==> config.mk <==
export PLATFORM = ihp-sg13g2
export DESIGN_NAME = abandon_watchdog_flat
export DESIGN_NICKNAME = d
export VERILOG_FILES = /design/src/rtl/abandon_watchdog_if.sv /design/src/rtl/abandon_watchdog.sv /design/src/flat_wrapper.sv
export SDC_FILE = /design/constraint.sdc
export NUM_CORES = 1
export LEC_CHECK = 0
export BUFFER_PORTS_ARGS = -buffer_cell sg13g2_buf_2
export CORE_UTILIZATION = 40
export CTS_CLUSTER_DIAMETER = 80
export DETAILED_ROUTE_END_ITERATION = 7
export PLACE_DENSITY = 0.72
export SKIP_CTS_REPAIR_TIMING = 1
export SYNTH_ARGS = -nofsm -noshare
export SYNTH_HDL_FRONTEND = slang
export SYNTH_SLANG_ARGS = --single-unit
==> constraint.sdc <==
create_clock -name clk -period 1.61 [get_ports clk]
set_input_delay 0.2415 -clock clk [delete_from_list [all_inputs] [get_ports clk]]
set_output_delay 0.2415 -clock clk [all_outputs]
set_load 0.01 [all_outputs]
==> src/rtl/abandon_watchdog_if.sv <==
// Bundle of control/status signals for abandon_watchdog.
// master: the controlling side (drives en/mode/tag/mask/thresholds/cnt_clr).
// slave:  the watchdog (drives clear, clear_pulse, abandon_cnt, busy).
interface abandon_watchdog_if #(
  parameter int N_CH  = 3,
  parameter int CNT_W = 8
);
  logic              en;
  logic              mode;
  logic [N_CH-1:0]   tag;
  logic [N_CH-1:0]   mask;
  logic [CNT_W-1:0]  abandon;
  logic [CNT_W-1:0]  hold;
  logic              cnt_clr;
  logic              clear;
  logic              clear_pulse;
  logic [CNT_W-1:0]  abandon_cnt;
  logic              busy;

  modport master (
    output en, mode, tag, mask, abandon, hold, cnt_clr,
    input  clear, clear_pulse, abandon_cnt, busy
  );

  modport slave (
    input  en, mode, tag, mask, abandon, hold, cnt_clr,
    output clear, clear_pulse, abandon_cnt, busy
  );
endinterface

==> src/rtl/abandon_watchdog.sv <==
// abandon_watchdog: watches N_CH maskable tag channels and raises `clear`
// once the unmasked tags have disagreed for more than `abandon` cycles
// (consecutive or leaky counting), followed by an optional holdoff.
// Ports:
//   clk    - rising-edge clock
//   rst_n  - synchronous active-low reset
//   bus    - abandon_watchdog_if.slave: en, mode, tag, mask, abandon, hold,
//            cnt_clr in; clear, clear_pulse, abandon_cnt, busy out
module abandon_watchdog #(
  parameter int N_CH  = 3,
  parameter int CNT_W = 8
) (
  input  logic               clk,
  input  logic               rst_n,
  abandon_watchdog_if.slave  bus
);
  localparam int CW1 = CNT_W + 1;

  typedef enum logic [1:0] {IDLE, COUNT, ABANDON, HOLDOFF} state_t;

  state_t           state, state_d;
  logic [CNT_W:0]   cnt, cnt_d;          // one bit wider so abandon = all-ones is reachable
  logic [CNT_W-1:0] hcnt, hcnt_d;
  logic [CNT_W:0]   cnt_inc, cnt_dec, thr;
  logic [N_CH-1:0]  live;
  logic             disagree;

  logic             clear_q, pulse_q, busy_q;
  logic             clear_d, pulse_d, busy_d;
  logic [CNT_W-1:0] evt_q, evt_d;

  assign live     = ~bus.mask;
  assign disagree = (|(bus.tag & live)) && (|(~bus.tag & live));
  assign cnt_inc  = (cnt == '1) ? cnt : cnt + CW1'(1);
  assign cnt_dec  = cnt - CW1'(1);
  assign thr      = {1'b0, bus.abandon};

  // State register
  always_ff @(posedge clk) begin
    if (!rst_n) begin
      state   <= IDLE;
      cnt     <= '0;
      hcnt    <= '0;
      clear_q <= 1'b0;
      pulse_q <= 1'b0;
      busy_q  <= 1'b0;
      evt_q   <= '0;
    end else begin
      state   <= state_d;
      cnt     <= cnt_d;
      hcnt    <= hcnt_d;
      clear_q <= clear_d;
      pulse_q <= pulse_d;
      busy_q  <= busy_d;
      evt_q   <= evt_d;
    end
  end

  // Next-state and counter logic
  always_comb begin
    state_d = state;
    cnt_d   = cnt;
    hcnt_d  = hcnt;
    if (!bus.en) begin
      state_d = IDLE;
      cnt_d   = '0;
      hcnt_d  = '0;
    end else begin
      case (state)
        IDLE: begin
          if (disagree) begin
            cnt_d   = cnt_inc;
            state_d = (cnt_inc > thr) ? ABANDON : COUNT;
          end
        end
        COUNT: begin
          if (disagree) begin
            cnt_d = cnt_inc;
            if (cnt_inc > thr) state_d = ABANDON;
          end else if (!bus.mode) begin
            cnt_d   = '0;
            state_d = IDLE;
          end else begin
            cnt_d = cnt_dec;
            if (cnt_dec == '0) state_d = IDLE;
          end
        end
        ABANDON: begin
          if (!disagree) begin
            cnt_d = '0;
            if (bus.hold != '0) begin
              state_d = HOLDOFF;
              hcnt_d  = CNT_W'(1);
            end else begin
              state_d = IDLE;
            end
          end
        end
        HOLDOFF: begin
          // >= keeps a live reduction of `hold` from stranding the counter
          if (hcnt >= bus.hold) begin
            state_d = IDLE;
            hcnt_d  = '0;
          end else begin
            hcnt_d = hcnt + CNT_W'(1);
          end
        end
        default: begin
          state_d = IDLE;
          cnt_d   = '0;
          hcnt_d  = '0;
        end
      endcase
    end
  end

  // Registered-output next values, decoded from the next state
  always_comb begin
    clear_d = (state_d == ABANDON);
    pulse_d = (state_d == ABANDON) && (state != ABANDON);
    busy_d  = (state_d != IDLE);
    evt_d   = evt_q;
    if (bus.cnt_clr)
      evt_d = pulse_d ? CNT_W'(1) : '0;
    else if (pulse_d && (evt_q != '1))
      evt_d = evt_q + CNT_W'(1);
  end

  assign bus.clear       = clear_q;
  assign bus.clear_pulse = pulse_q;
  assign bus.busy        = busy_q;
  assign bus.abandon_cnt = evt_q;
endmodule

==> src/flat_wrapper.sv <==
// flat-port wrapper written by rule: the top's interface ports become plain ports
module abandon_watchdog_flat 
#(
  parameter int N_CH  = 3,
  parameter int CNT_W = 8
)
  (clk, rst_n, bus_en, bus_mode, bus_tag, bus_mask, bus_abandon, bus_hold, bus_cnt_clr, bus_clear, bus_clear_pulse, bus_abandon_cnt, bus_busy);
  abandon_watchdog_if #(.N_CH(N_CH), .CNT_W(CNT_W)) bus_i ();
  input  logic clk;
  input  logic rst_n;
  input wire logic [$bits(bus_i.en)-1:0] bus_en;
  input wire logic [$bits(bus_i.mode)-1:0] bus_mode;
  input wire logic [$bits(bus_i.tag)-1:0] bus_tag;
  input wire logic [$bits(bus_i.mask)-1:0] bus_mask;
  input wire logic [$bits(bus_i.abandon)-1:0] bus_abandon;
  input wire logic [$bits(bus_i.hold)-1:0] bus_hold;
  input wire logic [$bits(bus_i.cnt_clr)-1:0] bus_cnt_clr;
  output wire logic [$bits(bus_i.clear)-1:0] bus_clear;
  output wire logic [$bits(bus_i.clear_pulse)-1:0] bus_clear_pulse;
  output wire logic [$bits(bus_i.abandon_cnt)-1:0] bus_abandon_cnt;
  output wire logic [$bits(bus_i.busy)-1:0] bus_busy;
  assign bus_i.en = bus_en;
  assign bus_i.mode = bus_mode;
  assign bus_i.tag = bus_tag;
  assign bus_i.mask = bus_mask;
  assign bus_i.abandon = bus_abandon;
  assign bus_i.hold = bus_hold;
  assign bus_i.cnt_clr = bus_cnt_clr;
  assign bus_clear = bus_i.clear;
  assign bus_clear_pulse = bus_i.clear_pulse;
  assign bus_abandon_cnt = bus_i.abandon_cnt;
  assign bus_busy = bus_i.busy;
  abandon_watchdog #(.N_CH(N_CH), .CNT_W(CNT_W)) u_core (.clk(clk), .rst_n(rst_n), .bus(bus_i));
endmodule
# Yosys cells after proc, flatten, opt, wreduce, memory -nomap -nowiden
# Cells that the tools add are included.
[totals]
elab_cells = 66
inputBits = 27
output_inout_bits = 11
register_bits = 30
[classes]
bitwise_logic = 4
n_eq_ne = 10
n_reduce_logical = 15
muxes = 24
magnitude_cmp = 2
addsub = 4
[op_table]
columns = ["cell", "count"]
rows = [
  ["two-way mux 9 bit", 5],
  ["two-way mux 8 bit", 5],
  ["case mux 9 bit (3 select lines)", 1],
  ["two-way mux 2 bit", 10],
  ["adder 8 x 1 -> 8 bit, second input constant", 2],
  ["case mux 8 bit (2 select lines)", 1],
  ["adder 9 x 1 -> 9 bit, second input constant", 1],
  ["== test 9 bit, second input constant", 1],
  ["greater-than comparator 9 x 8 -> 1 bit", 1],
  ["zero test 9 bit", 1],
  ["subtractor 9 x 1 -> 9 bit, second input constant", 1],
  ["greater-or-equal comparator 8 bit", 1],
  ["inequality test 8 bit, second input constant", 1],
  ["case mux 2 bit (4 select lines)", 1],
  ["nonzero test 8 bit", 1],
  ["bitwise AND 3 bit", 2],
  ["== test 2 bit, second input constant", 3],
  ["inverter 3 bit", 2],
  ["AND reduction 3 bit", 2],
  ["nonzero test 2 bit", 3],
  ["OR reduction 3 bit", 2],
  ["inequality test 2 x 1 -> 1 bit, second input constant", 2],
  ["inequality test 2 bit, second input constant", 2],
  ["logical AND 1 bit", 3],
  ["other kinds (5)", 5],
]

# Depth between registers and ports, before layout
# Gate-level depths: netlist (run 1).
[depth]
word_depth = 12
depth_mapped = 11
mapped_depth_nobuf = 9

# Least setup slack after synthesis (run 1)
# Ideal clock, no wire load.
[synth_path]
path_type = "flip-flop to flip-flop"
startpoint = "reg u_core.cnt[8]"
endpoint = "reg u_core.evt_q[3], in the netlist u_core.bus.abandon_cnt[3]"
slack_ns = -0.021
path_buffers = 0
t_required_ns = 1.488
setup_ns = 0.122
path_stages_with_launch = 10
synth_period_minus_slack_ns = 1.631
arrival_ns = 1.509
cell_sequence = "dfrbpq_1 nand3_1 nor3_2 inv_1 a221oi_1 nand4_1 and4_1 a22oi_1 or4_1 mux2_1"
[synth_between]
elab_chain_len = 11
word_cells_on_any_way = 18
cone_classes = "2 x add/sub; 1 x order compare; 2 x eq/ne; 9 x mux; 4 x reduce/logical"
[synth_lines]
columns = ["item", "line", "text"]
rows = [
  ["start, declared", "abandon_watchdog.sv:22", "logic [CNT_W:0] cnt, cnt_d;"],
  ["start signal, assigned", "abandon_watchdog.sv:50", "cnt <= cnt_d;"],
  ["adder 9 x 1 -> 9 bit (tied with other cells)", "abandon_watchdog.sv:34", "assign cnt_inc = (cnt == '1) ? cnt : cnt + CW1'(1);"],
  ["two-way mux 9 bit or zero test 9 bit (tied branches)", "abandon_watchdog.sv:34, abandon_watchdog.sv:85", ""],
  ["greater-than comparator 9 x 8 -> 1 bit or two-way mux 2 bit (tied branches)", "abandon_watchdog.sv:73, abandon_watchdog.sv:79, abandon_watchdog.sv:85", ""],
  ["two-way mux 2 bit (on tied branches)", "abandon_watchdog.sv:79, abandon_watchdog.sv:73, abandon_watchdog.sv:80", ""],
  ["two-way mux 2 bit (on tied branches)", "abandon_watchdog.sv:77, abandon_watchdog.sv:71", ""],
  ["case mux 2 bit (4 select lines) (*)", "abandon_watchdog.sv:69", "case (state)"],
  ["two-way mux 2 bit (*)", "abandon_watchdog.sv:64", "if (!bus.en) begin"],
  ["== test 2 bit (*)", "abandon_watchdog.sv:120", "pulse_d = (state_d == ABANDON) && (state != ABANDON);"],
  ["logical AND 1 bit (*)", "abandon_watchdog.sv:120", ""],
  ["logical AND 1 bit (*)", "abandon_watchdog.sv:125", "else if (pulse_d && (evt_q != '1))"],
  ["nonzero test 2 bit (no line) (*)", "--", ""],
  ["end signal, assigned", "abandon_watchdog.sv:55", "evt_q <= evt_d;"],
  ["end, declared", "abandon_watchdog.sv:30", "logic [CNT_W-1:0] evt_q, evt_d;"],
]
# Every way passes the cells marked *; elsewhere a longest branch is shown, timed or not.
# A chain may end at the register's enable or synchronous reset.

# Worst setup path after layout (run 1)
[layout_path]
startpoint = "reg u_core.cnt[0]"
endpoint = "reg u_core.evt_q[3], in the netlist u_core.bus.abandon_cnt[3]"
# Same word-level chain as after synthesis.

==> reports/qor.yml, run 1 <==
detailed_routing:
  ant_nets: 0
  vias: 2972
  wl_um: 10400
  vias_per_cell: 5.76
  drt-metal2-wl_um: 5510
  drt-pass1-iter-count: 4
  routedWlPerCell_um: 20.1
  dr_wl_metal4_um: 391
  top_layer_used: "Metal4"
  route.detailed.drc: 0
  wl_metal3_um: 4490
  drt_iter0_drc: 182
floorplan:
  io_pins: 38
  num_rows: 28
  die_area_mm2: 0.0204
  fp.dieW_um: 143
  taps: 0
  die_y_um: 143
  start_util_pct: 40.9
  core_area_mm2: 0.0114
sta:
  fin_skew_ns: 0.00776
  whs_ns: 0.199
  finalSetupTns_ns: -1.26
  period_share_pct: 111
  finalMaxSlewViolations: 0
  setup_slack_ns: -0.175
  layout_min_cycle_time_ns: 1.79
  final-setup-viol-count: 12
  drv_fanout: 0
  timing.final.hold_violations: 0
  tightest_slew_ns: 0.336
  grt_setup_unrepaired: "true"
  fmax_ghz: 0.560
  slew_headroom_pct: 86.6
critical_path:
  start_kind: "flip-flop"
  criticalPathCategory: "flip-flop to flip-flop"
  required_ns: 1.71
  crit_path_end_kind: "flip-flop"
  path_max_fanout: 7
  arrival_ns: 1.89
  worstRegToRegCells: 10
grt:
  grt_overflow: 0
  grt_max_degree: 9
  grt_pass1_vias: 2913
  grt_pass1_wl_um: 16400
  track_usage_pct: 7.01
  antenna_found_initial: 0
clocking:
  clockBufferDepth: 2
  cts.reportedPaths.clkPinSlew_ns: 0.04
  h-tree-depth: 3
  clock_latency_ns: 0.22
  cts_tree: "done"
  cts_root_buf: "buf_4"
  cts_sinks: 30
  cts_buffers: 9
placed_design:
  gp_congestion: 0.522
  port_buffers: 37
  place.detailed.hpwl_um: 8220
cells_and_area:
  nets: 543
  regArea_mm2: 0.00148
  diodes: 0
  drive_gt1_share_pct: 14.7
  nFillCells: 720
  final_util_pct: 52.0
  final_common_cell: "buf_1"
  layout_common_cells: "74 x buf_1, 45 x buf_2, 40 x nor2_1"
  synthToLayoutAreaGrowth_pct: 27.0
  multi_input_area_mm2: 0.00287
pwr:
  power_density_mw_per_mm2: 280
  power_mw: 1.66
  ir_drop_mv: 2.73
  leakage_nw: 357
min_path:
  hold_class: "primary input to flip-flop"
  min_path_cells: 3
flow_run:
  drv_cap: 0
run_status:
  status: "complete, but fails checks"
  violations: "negative setup slack"
yosys:
  avgSynthCellArea_um2: 12.8
  yosys_warnings: 1
  synth.cell_area_mm2: 0.00466
  ys_types: 34
  ys.flop_type: "dfrbpq_1"
  seq_area_frac_synth_pct: 31.6
  ys_seq_elements: 30
  syn_inst: 365
sequential cells by signal, summed over array words and instances (netlist names):
signal                  flops
u_core.bus.clear            1
u_core.hcnt                 8
u_core.bus.abandon_cnt      8
u_core.bus.busy             1
u_core.bus.clear_pulse      1
u_core.state                2
u_core.cnt                  9
cell usage after synthesis (5+ instances only):
master    count  area share, %
a21oi_1      33            6.4
and3_1        7            1.9
buf_1         7            1.1
dfrbpq_1     30             32
nor4_1        6            1.4
o21ai_1      38            7.4
xnor2_1      12            3.7
mux2_1        5            1.9
a21o_1        6            1.6
and2_1       14            2.7
nand2_1      28            4.4
nand3_1       9            1.8
a221oi_1     11            3.4
inv_1        36            4.2
nor3_1       14            2.7
a22oi_1      14            3.3
nand4_1       9            2.1
nor2b_1      10            1.9
nand2b_1      7            1.4
nor2_1       41            6.4
area by class of cell:
| cell class | count | share of cell area [%] |
|---|---|---|
| flip-flops and latches | 30 | 25.0 |
| inverters | 36 | 3.31 |
| multi-input cells | 286 | 48.6 |
| clock buffers | 9 | 2.21 |
| clock inverters | 2 | 0.184 |
| tie cells | 30 | 3.68 |
| repair buffers | 123 | 17.0 |
final timing paths:
path                   from                   endpoint  slack, ns
min                   rst_n  u_core.bus.abandon_cnt[0]       0.20
min reg2reg  u_core.hcnt[7]             u_core.hcnt[7]       0.31
max reg2reg   u_core.cnt[0]  u_core.bus.abandon_cnt[3]      -0.18
max           u_core.cnt[0]  u_core.bus.abandon_cnt[3]      -0.18
through the flow:
step / instance area (um^2) / cells / worst slack (ns)
floorplan: 4870 / 394 / 0.00163
CTS: 5730 / 503 / -0.164
global route: 5910 / 516 / -0.275
finish: 5910 / 516 / -0.175
detailed placement: 5590 / 492 / -0.147
global placement: 5590 / 492 / -0.0757
layer usage:
| layer | GRT usage (%) | vias up |
|---|---|---|
| Metal2 | 17.4 | 1318 |
| Metal4 | 0.228 | 0 |
| Metal3 | 11.1 | 78 |
| Metal1 | - | 1576 |
| Metal5 | 0 | - |
critical path: stages, from the launching register on:
cell and delay (ns):
dfrbpq_2 0.20, and3_2 0.20, and3_1 0.16, nor2_2 0.05, buf_1 0.08, a221oi_1 0.18
a22oi_1 0.15, a21o_1 0.15, a22oi_1 0.17, or4_1 0.16, mux2_1 0.16
kinds of logic after synthesis:
logic type | Yosys count | share of synthesized area [%]
buf+inv | 48 | 7.52
simple gates | 163 | 31.5
flops | 30 | 31.6
other cells | 1 | 0.156
xor+xnor | 14 | 4.37
mux | 6 | 2.38
compound gates | 103 | 22.5
power by group:
| group | internal, mW | total [mW] | switching [mW] |
|---|---|---|---|
| combinational | 0.0925 | 0.230 | 0.137 |
| sequential | 1.02 | 1.03 | 0.00454 |
| clock | 0.208 | 0.401 | 0.193 |
Note: power is estimated with default switching activity, not from simulation.
==> run 2: changes to the inputs <==
- PLACE_DENSITY: 0.72 -> 0.68
==> reports/qor.yml, run 2 (synthesis results as in run 1) <==
cells_and_area:
  nets: 537
  final_util_pct: 51.5
  regMostFlops: "u_core.cnt"
  final_common_cell: "buf_1"
  layout_common_cells: "66 x buf_1, 50 x buf_2, 40 x nor2_1"
  synthToLayoutAreaGrowth_pct: 26.0
  nFillCells: 710
  diodes: 0
  largest_reg_flops: 9
  drive_gt1_share_pct: 15.5
sta:
  finalMaxSlewViolations: 0
  tightest_slew_ns: 0.311
  setup_slack_ns: -0.0475
  finalSetupTns_ns: -0.247
  timing.final.hold_violations: 0
  grt_setup_unrepaired: "true"
  slew_headroom_pct: 87.6
  fmax_ghz: 0.603
  fin_skew_ns: 0.00449
  layout_min_cycle_time_ns: 1.66
  final-setup-viol-count: 8
  period_share_pct: 103
  whs_ns: 0.217
  drv_fanout: 0
critical_path:
  path_max_fanout: 4
  arrival_ns: 1.76
  start_kind: "flip-flop"
  required_ns: 1.71
  crit_path_end_kind: "flip-flop"
  criticalPathCategory: "flip-flop to flip-flop"
floorplan:
  taps: 0
  die_y_um: 143
  start_util_pct: 40.9
  die_area_mm2: 0.0204
  io_pins: 38
  fp.dieW_um: 143
  core_area_mm2: 0.0114
  num_rows: 28
flow_run:
  drv_cap: 0
clocking:
  cts_tree: "done"
  cts.reportedPaths.clkPinSlew_ns: 0.04
  clockBufferDepth: 2
  h-tree-depth: 3
  cts_sinks: 30
  cts_buffers: 9
  clock_latency_ns: 0.22
  cts_root_buf: "buf_4"
detailed_routing:
  routedWlPerCell_um: 19.6
  drt_iter0_drc: 193
  vias: 2927
  wl_um: 9970
  wl_metal3_um: 4270
  drt-pass1-iter-count: 5
  vias_per_cell: 5.74
  ant_nets: 0
  dr_wl_metal4_um: 429
  route.detailed.drc: 0
  drt-metal2-wl_um: 5280
run_status:
  violations: "negative setup slack"
  status: "complete, but fails checks"
grt:
  grt_max_degree: 9
  grt_pass1_vias: 2909
  track_usage_pct: 6.90
  antenna_found_initial: 0
  grt_pass1_wl_um: 16300
  grt_overflow: 0
placed_design:
  place.detailed.hpwl_um: 8100
  port_buffers: 37
  gp_congestion: 0.495
  dp_slack_ns: -0.0979
pwr:
  leakage_nw: 363
  ir_drop_mv: 5.35
  power_density_mw_per_mm2: 280
min_path:
  hold_class: "primary input to flip-flop"
[run 2: changes by cell type in the layout (fill, tap and decap cells not counted)]
cell      delta
nand2_1      -1
nand2_2      +1
dfrbpq_1     +1
a21oi_1      -1
buf_1        -8
dfrbpq_2     -1
buf_2        +5
a21oi_2      +1
buf_4        -3
[run 2: path summary, 6_finish.rpt]
kind | slack [ns] | from | depth (start not counted) | to
worst max-delay path | -0.05 | u_core.cnt[8] | 10 | u_core.bus.abandon_cnt[2]
worst max register to register | -0.05 | u_core.cnt[8] | 10 | u_core.bus.abandon_cnt[2]
worst min-delay path | 0.22 | rst_n | 3 | u_core.bus.abandon_cnt[0]
worst min register to register | 0.30 | u_core.hcnt[7] | 2 | u_core.hcnt[7]
[run 2: critical path, cell delays in order (launching register included)]
cell and delay, ns:
dfrbpq_2 0.19, nand3_1 0.16, nor3_2 0.17, o21ai_1 0.10
a221oi_1 0.20, nand4_1 0.17, and4_1 0.12, a22oi_1 0.14
buf_1 0.12, nor3_2 0.04, mux2_1 0.13
[run 2: per-layer routing]
metal / global-route usage, % / share of wire [%] / vias up
Metal5: 0 / 0 / -
Metal4: 0 / 4.3 / 0
Metal3: 10.6 / 43 / 90
Metal2: 17.8 / 53 / 1268
Metal1: - / - / 1569
[run 2: power by group]
group          internal [mW]  switching [mW]  total (mW)
clock                  0.208           0.183       0.391
sequential              1.02         0.00536        1.03
combinational         0.0892           0.132       0.222
total                   1.32           0.321        1.64
[run 2: layout make-up]
type	instances	area (um^2)	area share [%]
multi-input cells	286	2880	49.2
clock inverters	2	10.9	0.186
tie cells	30	218	3.71
flip-flops and latches	30	1480	25.2
repair buffers	117	947	16.2
inverters	36	196	3.34
clock buffers	9	131	2.23
[run 2: through the flow]
stage,cells,power (mW),area (um^2)
global placement,489,1.24,5570
global route,510,1.71,5860
finish,510,1.64,5860
CTS,500,1.65,5710
detailed placement,489,1.25,5570
floorplan,394,1.17,4870
